**config.mk**
```make
export PLATFORM = ihp-sg13g2
export DESIGN_NAME = row_issue_sequencer
export DESIGN_NICKNAME = d
export VERILOG_FILES = /design/src/rtl/row_issue_sequencer.sv
export SDC_FILE = /design/constraint.sdc
export NUM_CORES = 1
export LEC_CHECK = 0
export ABC_AREA = 1
export BUFFER_PORTS_ARGS = -buffer_cell sg13g2_buf_4
export CAP_MARGIN = 20
export CORE_UTILIZATION = 44
export DETAILED_ROUTE_END_ITERATION = 16
export PLACE_DENSITY = 0.8
export SLEW_MARGIN = 20
export SYNTH_ARGS = -nofsm -noshare
export SYNTH_HDL_FRONTEND = slang
export SYNTH_SLANG_ARGS = --single-unit
```
**constraint.sdc**
```tcl
create_clock -name clk -period 0.8 [get_ports clk]
set_input_delay 0.04 -clock clk [delete_from_list [all_inputs] [get_ports clk]]
set_output_delay 0.04 -clock clk [all_outputs]
set_load 0.05 [all_outputs]
```
**src/rtl/row_issue_sequencer.sv**
```systemverilog
// row_issue_sequencer: streams NUM_ROWS matrix rows from a row memory into a
// row-by-vector dot-product unit and collects one result per row, tagged with
// its row index. A PIPE_LAT-deep valid shift register tracks rows in flight.
// Optional feature macro: SEQ_STALL_EN (stall input holds row issue when defined;
// when undefined the stall port is present but ignored).
module row_issue_sequencer #(
  parameter int unsigned NUM_ROWS = 8,
  parameter int unsigned PIPE_LAT = 12,
  parameter int unsigned ADDR_W   = 8
) (
  input  logic              clk,
  input  logic              rst,
  input  logic              start,
  input  logic [95:0]       p_vec,
  input  logic              stall,
  output logic              mem_rd_en,
  output logic [ADDR_W-1:0] mem_addr,
  input  logic [95:0]       mem_rdata,
  output logic [95:0]       a_out,
  output logic [95:0]       p_out,
  input  logic [31:0]       result_in,
  output logic              res_valid,
  output logic [ADDR_W-1:0] res_index,
  output logic [31:0]       res_data,
  output logic              busy,
  output logic              done
);

  typedef enum logic [1:0] {IDLE, ISSUE, DRAIN, DONE} state_t;

  localparam logic [ADDR_W-1:0] LAST_ROW = ADDR_W'(NUM_ROWS - 1);

  state_t              state, state_nxt;
  logic [ADDR_W-1:0]   addr;
  logic [ADDR_W-1:0]   res_cnt;
  logic                issue;
  logic                issue_d;
  logic [PIPE_LAT-1:0] vld_sr;
  logic                hold;

`ifdef SEQ_STALL_EN
  assign hold = stall;
`else
  logic unused_stall;
  assign unused_stall = stall;
  assign hold         = 1'b0;
`endif

  // State register
  always_ff @(posedge clk) begin
    if (rst) state <= IDLE;
    else     state <= state_nxt;
  end

  // Next-state logic and row-issue strobe
  always_comb begin
    state_nxt = state;
    issue     = 1'b0;
    case (state)
      IDLE:  if (start) state_nxt = ISSUE;
      ISSUE: begin
        issue = !hold;
        if (!hold && addr == LAST_ROW) state_nxt = DRAIN;
      end
      DRAIN: if (res_valid && res_cnt == LAST_ROW) state_nxt = DONE;
      DONE:  state_nxt = IDLE;
      default: state_nxt = IDLE;
    endcase
  end

  // Datapath: vector capture, row address, row register, in-flight tracking, result count
  always_ff @(posedge clk) begin
    if (rst) begin
      addr    <= '0;
      res_cnt <= '0;
      issue_d <= 1'b0;
      vld_sr  <= '0;
      a_out   <= '0;
      p_out   <= '0;
    end else begin
      if (state == IDLE && start) begin
        p_out   <= p_vec;
        addr    <= '0;
        res_cnt <= '0;
      end else begin
        if (issue)     addr    <= addr + 1'b1;
        if (res_valid) res_cnt <= res_cnt + 1'b1;
      end
      // Row data arrives the cycle after the read; the valid bit enters the
      // shift register on the same edge that loads a_out.
      issue_d <= issue;
      if (issue_d) a_out <= mem_rdata;
      vld_sr    <= vld_sr << 1;
      vld_sr[0] <= issue_d;
    end
  end

  assign mem_rd_en = issue;
  assign mem_addr  = addr;
  assign res_valid = vld_sr[PIPE_LAT-1];
  assign res_index = res_cnt;
  assign res_data  = res_valid ? result_in : '0;
  assign busy      = (state != IDLE);
  assign done      = (state == DONE);

endmodule

```
# Word-level counts from Yosys, hierarchy flattened
# Cells that the tools add are included.
# Widths: inputs -> output; s select.
[classes]
addsub = 2
reduce_logical = 6
muxes = 6
eq_ne = 8
shift = 0
bitwise_logic = 0
mul = 0
div = 0
order_cmp = 0
[op_table]
columns = ["cell", "n"]
rows = [
  ["$mux 32", 1],
  ["$add 8x1->8 const B", 2],
  ["$eq 8x3->1 const B", 2],
  ["$pmux 2 s4", 1],
  ["$mux 2", 3],
  ["$ne 2x2->1 const B", 3],
  ["$eq 2x2->1 const B", 2],
  ["$reduce_and 3->1", 1],
  ["$eq 2x1->1 const B", 1],
  ["$logic_and 1x1->1", 2],
  ["$logic_not 2->1", 1],
  ["$reduce_bool 2->1", 1],
  ["$reduce_or 2->1", 1],
  ["$mux 1", 1],
]
[word_totals]
rom_bits = 0
mem_count = 0
word_cells = 29
out_inout_bits = 244
latchBits = 0
inputBits = 228
ramBits = 0
ff_bits = 223

# Depth between registers and ports, before layout
# Gate-level depths: netlist of the first run.
[depth]
depth_word = 4
ltp_mapped = 8
mapped_depth_nobuf = 8

# Least setup slack after synthesis of the first run
# No wires, ideal clock.
[synth_path]
path_type = "register to register"
from = "register vld_sr[11]"
to = "register res_cnt[7] (netlist: res_index[7])"
t_required_ns = 0.676
synth_period_minus_slack_ns = 1.139
stages_incl_launch_ff = 9
setup_ns = 0.124
t_arrival_ns = 1.016
slack_ns = -0.339
n_path_buf = 1
path_cell_list = "dfrbpq_1 buf_8 nand2_1 nor2b_2 nand2_2 nor4_2 nand2_1 nand2_1 a21oi_1"
[synth_lines]
columns = ["item", "line", "rtl"]
rows = [
  ["from (decl)", "38", "logic [PIPE_LAT-1:0] vld_sr;"],
  ["from (signal assigned)", "93", "vld_sr <= vld_sr << 1;"],
  ["to (signal assigned)", "87", "if (res_valid) res_cnt <= res_cnt + 1'b1;"],
  ["to (decl)", "35", "logic [ADDR_W-1:0] res_cnt;"],
]

# Final worst setup path of the first run
[layout_path]
from = "register state[0]"
to = "register addr[7] (netlist: mem_addr[7])"
[layout_between]
elab_chain_len = 3
word_cells_on_any_way = 5
cone_classes = "1 x eq/ne; 1 x mux; 3 x reduce/logical"
[layout_rtl]
columns = ["item", "line", "rtl"]
rows = [
  ["from (decl)", "33", "state_t state, state_nxt;"],
  ["from (signal assigned)", "52", "else state <= state_nxt;"],
  ["$logic_not 2->1", "81", "if (state == IDLE && start) begin"],
  ["$logic_and 1x1->1", "81", ""],
  ["$reduce_or 2->1 (no source line)", "n/a", ""],
  ["to (signal assigned)", "86", "if (issue) addr <= addr + 1'b1;"],
  ["to (decl)", "34", "logic [ADDR_W-1:0] addr;"],
]
# Parallel ways exist; a longest one is shown, timed or not.
# A chain may end at the register's enable or synchronous reset.

==> parameters.txt, run 1 <==
Parameter                              Value

Outcome
  Run status ... complete, but fails checks
  Failing checks ... setup timing

Cells and area
  Number of antenna repair diodes ... 0
  Number of nets at the end of the flow ... 2357
  Fraction of layout cells with a size suffix above 1 ... 0.3914
  Final instance count without filler cells ... 2128
  Final non-filler cell area ... 36290 um^2
  Layout Area Growth over Synthesis ... 108.4%

Routing
  Vias ... 13.32k
  Avg WL per Cell ... 40.71 um
  Initial detailed-routing violation count ... 1672
  Routed wire length ... 86640 um
  Per-cell via count in the routed design ... 6.259
  DRC violations left ... 0
  Post-detailed-route count of antenna-violating nets ... 0
  First-pass iteration count of the detailed router ... 5

Floorplanning
  Number of placement rows ... 52
  Area enclosed by the die boundary ... 54720 um^2
  Die Span X ... 233.9 um
  Tapcell count ... 0
  Top-Level Pins ... 472
  Die boundary height ... 233.9 um
  Starting utilization of the core area ... 0.4468
  Core area ... 38970 um^2

STA
  Worst slack on hold paths ... 55.20 ps
  Tightest Pin Transition ... 292.7 ps
  Final cycle utilization of the critical path ... 1.524
  Number of max-fanout violations in the final report ... 0
  Unrepaired setup endpoints after global routing ... yes
  Setup clock skew after layout ... 13.69 ps
  Post-route setup TNS ... -35130 ps
  Final-report max-slew violation count ... 0
  Post-route worst setup slack ... -419.1 ps
  Final number of setup-violating endpoints ... 193
  Maximum clock frequency ... 0.8202 GHz
  Number of endpoints with negative hold slack in the final report ... 0
  Headroom to the max-slew limit ... 0.8833
  Min cycle time layout ... 1219 ps

Worst setup path
  Cell family with the largest share of critical-path delay ... simple AND/OR/NAND/NOR gates
  Sum of buffers and inverters on the critical path ... 2
  Worst endpoint data arrival time ... 1400 ps
  Critical-path maximum fanout ... 4
  Critical Path RT ... 980 ps
  Type of destination of the critical path ... flip-flop
  Crit path largest cell delay ... 190 ps
  Startpoint types ... flip-flop
  Highest-delay cell along the critical path ... dfrbpq_2
  Sequence of cells on the critical path ... buf_1, nand2_2, nor2_2, nand3_1, nor3_2, buf_1, nand2_2, nand2_1, a21oi_1
  Type of the setup path with the least slack ... flip-flop to flip-flop

Place
  Dpl cells ... 1831
  Post-place instance area ... 27610 um^2
  Half-perimeter wire length of the detailed placement result ... 41050 um
  Routability congestion estimate from global placement ... 0.6369
  Number of input and output port buffers inserted ... 470
  Worst setup slack after placement ... -261.7 ps

Global route
  Maximum number of pins on one net before global-route repair ... 9
  First-pass GRT wire length ... 101000 um
  GRT overflow ... 0
  Number of global-route vias before repair ... 11.60k
  All-layer global routing usage ... 0.1666
  Initial antenna violation count ... 0

Logic synthesis
  Cell area after technology mapping ... 17410 um^2
  Synth Area per Inst ... 16.89 um^2
  Count of synthesis-stage warnings from yosys ... 1
  Number of flip-flops and latches in the synthesized netlist ... 223
  Portion of synthesized cell area occupied by the leading cell type ... 0.6274
  Count of different cell masters after synthesis ... 23
  Instance count of the mapped netlist ... 1031
  Part of the Yosys area used for sequential elements ... 0.6274
  Leading cell types by total area after synthesis ... dfrbpq_1 (63%), a21oi_1 (10%), o21ai_1 (10%)
  Cell type contributing the most total cell area after synthesis ... dfrbpq_1

Clock network
  Root Driver ... buf_8
  H-Tree Depth ... 2
  Clock latency at the later pin of the worst-skew pair ... 310 ps
  Clock transition time at the flip-flop clock pins of the worst setup and hold paths ... 30 ps
  Buffer depth of the longest clock path ... 3
  Sink Count ... 223
  Number of buffers created by CTS ... 33
  TritonCTS clock tree ... done

Pwr
  Worst vdd ir ... 14470 uV
  Power per unit of standard cell area ... 867.3 nW/um^2
  Leakage power ... 0.7464 uW

Job
  Max-capacitance violation count ... 0

Worst hold path
  Worst min path class ... primary input to flip-flop
==> logic make-up (layout without fill, tap and decap cells) <==
group,after synthesis,in the layout,synth area share
AOI/OAI and AO/OA,391,391,0.2037
buffers and inverters,314,1189,0.1191
DFF,223,223,0.6274
other,1,223,0.0004168
and+or+nand+nor,102,102,0.04929
==> repair_timing <==
action | in CTS | in global routing
resized for setup | 229 | 200
endpoints found under the setup margin | 187 | 225
hold buffers | 192 | 0
pin swaps | 14 | 88
hold endpoints to repair | 192 | 0
setup buffers | 29 | 58
gates cloned | 0 | 0
==> routing by layer <==
layer,up-vias,wire length [um],global-route usage
Metal1,5450,-,-
Metal5,-,36,0
Metal3,1217,28370,0.1938
Metal4,10,13330,0.03989
Metal2,6643,44900,0.4675
==> stage by stage <==
step / utilization / power (uW)
after CTS: 0.8768 / 29940
final: 0.9313 / 31470
after detailed placement: 0.7085 / 20330
after global placement: 0.7083 / 20230
after global routing: 0.9313 / 32010
after floorplan: - / 18300
==> final timing paths <==
check,start,end,slack [ps],cells after the start
hold / removal,start,state[0],60,4
setup / recovery,state[0],mem_addr[7],-420,9
hold reg to reg,vld_sr[9],vld_sr[10],260,1
setup reg to reg,state[0],mem_addr[7],-420,9
==> cell usage in the layout, fill, tap and decap left out <==
| cell type | n |
|---|---|
| buf_2 | 36 |
| dfrbpq_1 | 213 |
| buf_4 | 424 |
| nor4_2 | 3 |
| nor2b_2 | 3 |
| a21oi_2 | 47 |
| nand2_1 | 3 |
| nor3_1 | 1 |
| a21oi_1 | 149 |
| nor2b_1 | 15 |
| inv_2 | 34 |
| tiehi | 223 |
| nor3_2 | 16 |
| buf_8 | 113 |
| nand3_1 | 3 |
| dfrbpq_2 | 10 |
| inv_4 | 3 |
| nand2_2 | 39 |
| o21ai_1 | 195 |
| inv_8 | 1 |
| nand3b_1 | 1 |
| nor2_1 | 13 |
| buf_16 | 99 |
| inv_1 | 205 |
| nor2_2 | 5 |
| buf_1 | 82 |
| dlygate4sd3_1 | 192 |
==> registers in the layout, summed over array words and instances (netlist names) <==
signal     cells
p_out         96
mem_addr       8
state          2
vld_sr        12
a_out         96
res_index      8
issue_d        1
==> worst register-to-register path: cells and delay by family (launching register included) <==
| family | cells | stage delay, ps |
|---|---|---|
| and+or+nand+nor | 6 | 590 |
| AOI/OAI and AO/OA | 1 | 60 |
| DFF | 1 | 190 |
| buffers and inverters | 2 | 260 |
==> power by group <==
group,internal [uW],total [uW],switching [uW]
Combinational,2990,6050,3060
Clock,5530,9120,3590
Sequential,15900,16300,381
Total,24400,31500,7030
==> layout make-up <==
| cell class | instances | area, um^2 |
|---|---|---|
| Timing Repair Buffer | 913 | 15980 |
| Clock buffer | 33 | 1388 |
| Sequential cell | 223 | 10940 |
| Clock inverter | 1 | 5.443 |
| Fill cell | 690 | 2676 |
| Inverter | 242 | 1408 |
| Tie cell | 223 | 1618 |
| Multi-Input combinational cell | 493 | 4948 |
==> cell usage after synthesis (all sizes together) <==
library cell    n
a21oi         196
buf            72
dfrbpq        223
inv           242
nand2          42
nand3           3
nand3b          1
nor2           18
nor2b          18
nor3           17
nor4            3
o21ai         195
tiehi           1
(Power assumes the default switching activity.)
==> run 2: changes to the inputs <==
--- a/config.mk
+++ b/config.mk
@@ -11,6 +11,7 @@
 export CORE_UTILIZATION = 44
 export DETAILED_ROUTE_END_ITERATION = 16
 export PLACE_DENSITY = 0.8
+export RECOVER_POWER = 100
 export SLEW_MARGIN = 20
 export SYNTH_ARGS = -nofsm -noshare
 export SYNTH_HDL_FRONTEND = slang
==> parameters.txt, run 2 (synthesis results as in run 1) <==
Parameter                              Value

STA
  Headroom to the max-slew limit ... 0.8882 (+0.004925)
  Unrepaired setup endpoints after global routing ... yes
  Final number of setup-violating endpoints ... 230 (+19%)
  Maximum clock frequency ... 0.8110 GHz (-1.1%)
  Post-route setup TNS ... -38350 ps (-3222 ps)
  Tightest Pin Transition ... 280.3 ps (-12.35 ps)
  Number of endpoints with negative hold slack in the final report ... 0 (unchanged)
  Final cycle utilization of the critical path ... 1.541 (+0.01732)
  Setup clock skew after layout ... 14.44 ps (+0.7527 ps)
  Final-report max-slew violation count ... 0 (unchanged)
  Min cycle time layout ... 1233 ps (+13.86 ps)
  Number of max-fanout violations in the final report ... 0 (unchanged)
  Worst slack on hold paths ... 50.56 ps (-4.635 ps)
  Post-route worst setup slack ... -433.0 ps (-13.86 ps)

Floorplanning
  Die Span X ... 233.9 um (unchanged)
  Top-Level Pins ... 472 (unchanged)
  Tapcell count ... 0 (unchanged)
  Number of placement rows ... 52 (unchanged)
  Core area ... 38970 um^2 (unchanged)
  Starting utilization of the core area ... 0.4468 (unchanged)
  Area enclosed by the die boundary ... 54720 um^2 (unchanged)
  Die boundary height ... 233.9 um (unchanged)

Pwr
  Internal power summed over all cells ... 24160 uW (-1.1%)
  Sequential power share ... 0.522 (+0.004)
  Power per unit of standard cell area ... 885.0 nW/um^2 (+2.0%)
  Net switching power of the design ... 6999 uW (-0.45%)
  Leakage power ... 0.7346 uW (-1.6%)
  Combinational group share of total power ... 0.185 (-0.007)
  Sw frac ... 0.2246 (+0.001216)
  Worst vdd ir ... 19560 uV (+35%)
  Clock Power Share ... 0.293 (+0.003)

Outcome
  Run status ... complete, but fails checks
  Failing checks ... setup timing

Worst hold path
  Worst min path class ... primary input to flip-flop
  Hold wc startpoint ... start

Global route
  GRT overflow ... 0 (unchanged)
  First-pass GRT wire length ... 101000 um (unchanged)
  Initial antenna violation count ... 0 (unchanged)
  Number of global-route vias before repair ... 11.60k (unchanged)
  Maximum number of pins on one net before global-route repair ... 9 (unchanged)
  All-layer global routing usage ... 0.1666 (unchanged)

Routing
  Per-cell via count in the routed design ... 6.261 (about the same)
  Initial detailed-routing violation count ... 1721 (+2.9%)
  First-pass iteration count of the detailed router ... 5 (unchanged)
  Routed wire length ... 86810 um (+0.19%)
  Post-detailed-route count of antenna-violating nets ... 0 (unchanged)
  Avg WL per Cell ... 40.79 um (+0.19%)
  DRC violations left ... 0 (unchanged)
  Vias ... 13.32k (+0.023%)

Cells and area
  Most common cell after layout, fill and taps aside ... buf_4
  Final instance count without filler cells ... 2128 (unchanged)
  Largest registers ranked by flip-flop count ... a_out: 96 flops, p_out: 96 flops, vld_sr: 12 flops
  Layout Area Growth over Synthesis ... 102.3%
  Most frequent cells in the layout ... buf_4 (235), tiehi (223), buf_2 (223)
  Number of antenna repair diodes ... 0 (unchanged)
  Fraction of layout cells with a size suffix above 1 ... 0.3891 (-0.002350)
  Number of nets at the end of the flow ... 2357 (unchanged)

Place
  Number of input and output port buffers inserted ... 470 (unchanged)
  Dpl cells ... 1831 (unchanged)
  Worst setup slack after placement ... -261.7 ps (unchanged)
  Routability congestion estimate from global placement ... 0.6369 (unchanged)
  Half-perimeter wire length of the detailed placement result ... 41050 um (unchanged)

Clock network
  TritonCTS clock tree ... done
  Sink Count ... 223 (unchanged)
  Root Driver ... buf_8
  H-Tree Depth ... 2 (unchanged)
  Clock transition time at the flip-flop clock pins of the worst setup and hold paths ... 30 ps (about the same)
  Clock latency at the later pin of the worst-skew pair ... 310 ps (about the same)
  Number of buffers created by CTS ... 33 (unchanged)
  Buffer depth of the longest clock path ... 3 (unchanged)

Worst setup path
  Type of the setup path with the least slack ... flip-flop to flip-flop
  Worst setup path startpoint ... state[0]
  Critical-path maximum fanout ... 8 (+4)
  Type of destination of the critical path ... flip-flop
  Worst endpoint data arrival time ... 1360 ps (-40 ps)
  Startpoint types ... flip-flop
  Worst flop-to-flop path startpoint ... state[0]
  Critical Path RT ... 930 ps (-50 ps)

Job
  Max-capacitance violation count ... 0 (unchanged)
## run 2: changes by cell type in the layout (fill, tap and decap cells not counted)
| cell | previous run | this run |
|---|---|---|
| buf_1 | 82 | 85 |
| dfrbpq_2 | 10 | 8 |
| buf_2 | 36 | 223 |
| buf_16 | 99 | 98 |
| dfrbpq_1 | 213 | 215 |
| buf_4 | 424 | 235 |
## run 2: critical path: stages, from the launching register on
cell and delay, ps:
dfrbpq_2 190, nor2_2 90, inv_4 40, nor2b_2 80, buf_8 120, buf_16 90, buf_16 70, buf_16 70
o21ai_1 80, a21oi_1 210
## run 2: per-stage QoR
stage	power [uW]	utilization	cell area, um^2
final	31160	0.9038	35220
after CTS	29940	0.8768	34170
after global routing	31700	0.9038	35220
after detailed placement	20330	0.7085	27610
after floorplan	18300	-	19490
after global placement	20230	0.7083	27600
## run 2: final timing paths
path | slack, ps | depth (start not counted) | end
setup / recovery | -430 | 9 | p_out[50]
hold / removal | 50 | 4 | state[0]
setup reg to reg | -430 | 9 | p_out[50]
hold reg to reg | 260 | 1 | vld_sr[3]
## run 2: power groups by stage
stage,logic [uW],registers [uW],clock network (uW)
4_1_cts,5030,16200,8710
3_3_place_gp,3940,16300,0
2_1_floorplan,983,17300,0
6_report,5770,16300,9120
5_1_grt,5970,16300,9430
3_5_place_dp,4010,16300,0
## run 2: per-layer routing
layer / up-vias / global-route usage / wire length [um]
Metal5: - / 0 / 36
Metal4: 12 / 0.03989 / 13520
Metal3: 1229 / 0.1938 / 28490
Metal2: 6637 / 0.4675 / 44760
Metal1: 5445 / - / -
## run 2: repair_timing
item | 4_1_cts | 5_1_grt
pin swaps | 14 | 88
hold buffers | 192 | 0
endpoints found under the setup margin | 187 | 225
gates cloned | 0 | 0
gates resized for setup | 229 | 200
endpoints found under the hold margin | 192 | 0
setup buffers | 29 | 58
## run 2: cell type report
class                      instances  area, um^2
fill                             990        3750
inverter                         242        1408
sequential                       223       10940
timing repair buffer             913       14910
multi-input combinational        493        4948
clock inverter                     1       5.443
clock buffer                      33        1388
tie                              223        1618
==> run 3: changes to the inputs <==
--- a/config.mk
+++ b/config.mk
@@ -8,9 +8,10 @@
 export ABC_AREA = 1
 export BUFFER_PORTS_ARGS = -buffer_cell sg13g2_buf_4
 export CAP_MARGIN = 20
-export CORE_UTILIZATION = 44
+export CORE_UTILIZATION = 45
+export CTS_BUF_LIST = sg13g2_buf_8
 export DETAILED_ROUTE_END_ITERATION = 16
-export PLACE_DENSITY = 0.8
+export PLACE_DENSITY = 0.81
 export RECOVER_POWER = 100
 export SLEW_MARGIN = 20
 export SYNTH_ARGS = -nofsm -noshare
==> parameters.txt, run 3 (synthesis results as in run 1) <==
Parameter                              Value

Floorplanning
  Die Span X ... 231.7 um (-0.95%)
  Top-Level Pins ... 472 (unchanged)
  Core area ... 37850 um^2 (-2.9%)
  Starting utilization of the core area ... 0.4600 (+0.01322)
  Die boundary height ... 231.7 um (-0.95%)
  Number of placement rows ... 51 (-1.9%)
  Area enclosed by the die boundary ... 53680 um^2 (-1.9%)
  Tapcell count ... 0 (unchanged)

STA
  Headroom to the max-slew limit ... 0.8715 (-0.01672)
  Post-route worst setup slack ... -423.3 ps (+9.733 ps)
  Min cycle time layout ... 1223 ps (-9.733 ps)
  Setup clock skew after layout ... 9.647 ps (-4.798 ps)
  Unrepaired setup endpoints after global routing ... yes
  Final-report max-slew violation count ... 0 (unchanged)
  Number of max-fanout violations in the final report ... 0 (unchanged)
  Final number of setup-violating endpoints ... 247 (+7.4%)
  Number of endpoints with negative hold slack in the final report ... 0 (unchanged)
  Tightest Pin Transition ... 322.2 ps (+41.93 ps)
  Maximum clock frequency ... 0.8175 GHz (+0.80%)
  Final cycle utilization of the critical path ... 1.529 (-0.01217)
  Worst slack on hold paths ... 132.8 ps (+82.28 ps)

Cells and area
  Final instance count without filler cells ... 2128 (unchanged)
  Area used by multi-input combinational logic ... 4995 um^2 (+0.95%)
  Filler instances ... 847 (-14%)
  Most frequent cells in the layout ... buf_4 (288), tiehi (223), dfrbpq_1 (212)
  Final non-filler cell area ... 34740 um^2 (-1.3%)
  Seq. cell area ... 10940 um^2 (about the same)
  Number of antenna repair diodes ... 0 (unchanged)
  Layout Area Growth over Synthesis ... 99.55%
  Number of nets at the end of the flow ... 2357 (unchanged)
  Fraction of layout cells with a size suffix above 1 ... 0.3816 (-0.007519)
  Most common cell after layout, fill and taps aside ... buf_4
  Largest registers ranked by flip-flop count ... a_out: 96 flops, p_out: 96 flops, vld_sr: 12 flops
  Finished Core Util ... 0.9180 (+0.01427)

Job
  Max-capacitance violation count ... 0 (unchanged)

Pwr
  Power per unit of standard cell area ... 811.5 nW/um^2 (-8.3%)
  Leakage power ... 0.6940 uW (-5.5%)
  Overall power ... 28200 uW (-9.5%)
  Worst vdd ir ... 9587 uV (-51%)

Clock network
  Number of buffers created by CTS ... 33 (unchanged)
  TritonCTS clock tree ... done
  Clock latency at the later pin of the worst-skew pair ... 280 ps (-30 ps)
  Buffer depth of the longest clock path ... 3 (unchanged)
  Clock transition time at the flip-flop clock pins of the worst setup and hold paths ... 40 ps (about the same)
  H-Tree Depth ... 2 (unchanged)
  Sink Count ... 223 (unchanged)
  Root Driver ... buf_8

Routing
  Routed wire length ... 85500 um (-1.5%)
  DRC violations left ... 0 (unchanged)
  Vias ... 13.42k (+0.72%)
  Per-cell via count in the routed design ... 6.306 (+0.72%)
  Metal2 Routed Length ... 43650 um (-2.5%)
  Post-detailed-route count of antenna-violating nets ... 0 (unchanged)
  Avg WL per Cell ... 40.18 um (-1.5%)
  WL Metal3 ... 27880 um (-2.1%)
  First-pass iteration count of the detailed router ... 5 (unchanged)
  Top routing layer used ... Metal5
  Metal4 wirelength from detailed routing ... 13730 um (+1.5%)
  Initial detailed-routing violation count ... 1514 (-12%)

Worst setup path
  Startpoint types ... flip-flop
  Worst endpoint data arrival time ... 1360 ps (about the same)
  Critical Path RT ... 930 ps (about the same)
  Critical-path maximum fanout ... 4 (-4)
  Type of the setup path with the least slack ... flip-flop to flip-flop
  Type of destination of the critical path ... flip-flop

Global route
  Number of global-route vias before repair ... 11.72k (+1.1%)
  Initial antenna violation count ... 0 (unchanged)
  Maximum number of pins on one net before global-route repair ... 9 (unchanged)
  All-layer global routing usage ... 0.1743 (+0.007622)
  GRT overflow ... 0 (unchanged)
  First-pass GRT wire length ... 103900 um (+2.9%)

Worst hold path
  Worst min path class ... primary input to flip-flop

Outcome
  Failing checks ... setup timing
  Run status ... complete, but fails checks

Place
  Post-place instance area ... 27140 um^2 (-1.7%)
  Number of input and output port buffers inserted ... 470 (unchanged)
  Half-perimeter wire length of the detailed placement result ... 42130 um (+2.6%)
  Routability congestion estimate from global placement ... 0.6381 (+0.19%)
  Dpl cells ... 1824 (-0.38%)
## run 3: where the power goes
part | switching, uW | total [uW] | internal (uW)
logic | 3030 | 5750 | 2720
clock network | 3160 | 6210 | 3060
registers | 350 | 16200 | 15900
## run 3: final cells by class
type	count	share of cell area
Multi-Input combinational cell	493	0.1438
Inverter	242	0.04073
Sequential cell	223	0.3150
Timing Repair Buffer	913	0.4314
Clock inverter	1	0.0001567
Tie cell	223	0.04658
Clock buffer	33	0.02240
## run 3: path summary, 6_finish.rpt
path | startpoint | endpoint | slack [ps] | cells after the start
setup / recovery | vld_sr[11] | res_index[6] | -420 | 7
hold / removal | start | state[0] | 130 | 4
setup reg to reg | vld_sr[11] | res_index[6] | -420 | 7
hold reg to reg | vld_sr[0] | vld_sr[1] | 260 | 1
## run 3: worst max-delay path: stages, from the launching register on
cell and delay (ps):
dfrbpq_2 200, nand2_2 70, nor2b_2 80, nand2_2 100, nor4_2 300, buf_1 140
o21ai_1 70, nor2b_1 100
## run 3: repair_timing
item,CTS,global route
gates resized for setup,253,192
setup buffers,28,61
endpoints found under the setup margin,199,226
pin swaps,16,82
endpoints found under the hold margin,192,0
hold buffers,192,0
## run 3: per-stage QoR
stage,TNS (ps),setup WS [ps]
final,-44910,-423.3
after global routing,-53860,-459.6
after CTS,-19490,-222.7
after detailed placement,-25480,-273.0
after global placement,-15160,-203.6
after floorplan,-16420,-213.4
## run 3: layer usage
layer   vias to the layer above  global-route usage
Metal5                        -            0.001345
Metal4                       20             0.03971
Metal3                     1279              0.1952
Metal2                     6686              0.5006
Metal1                     5434                   -
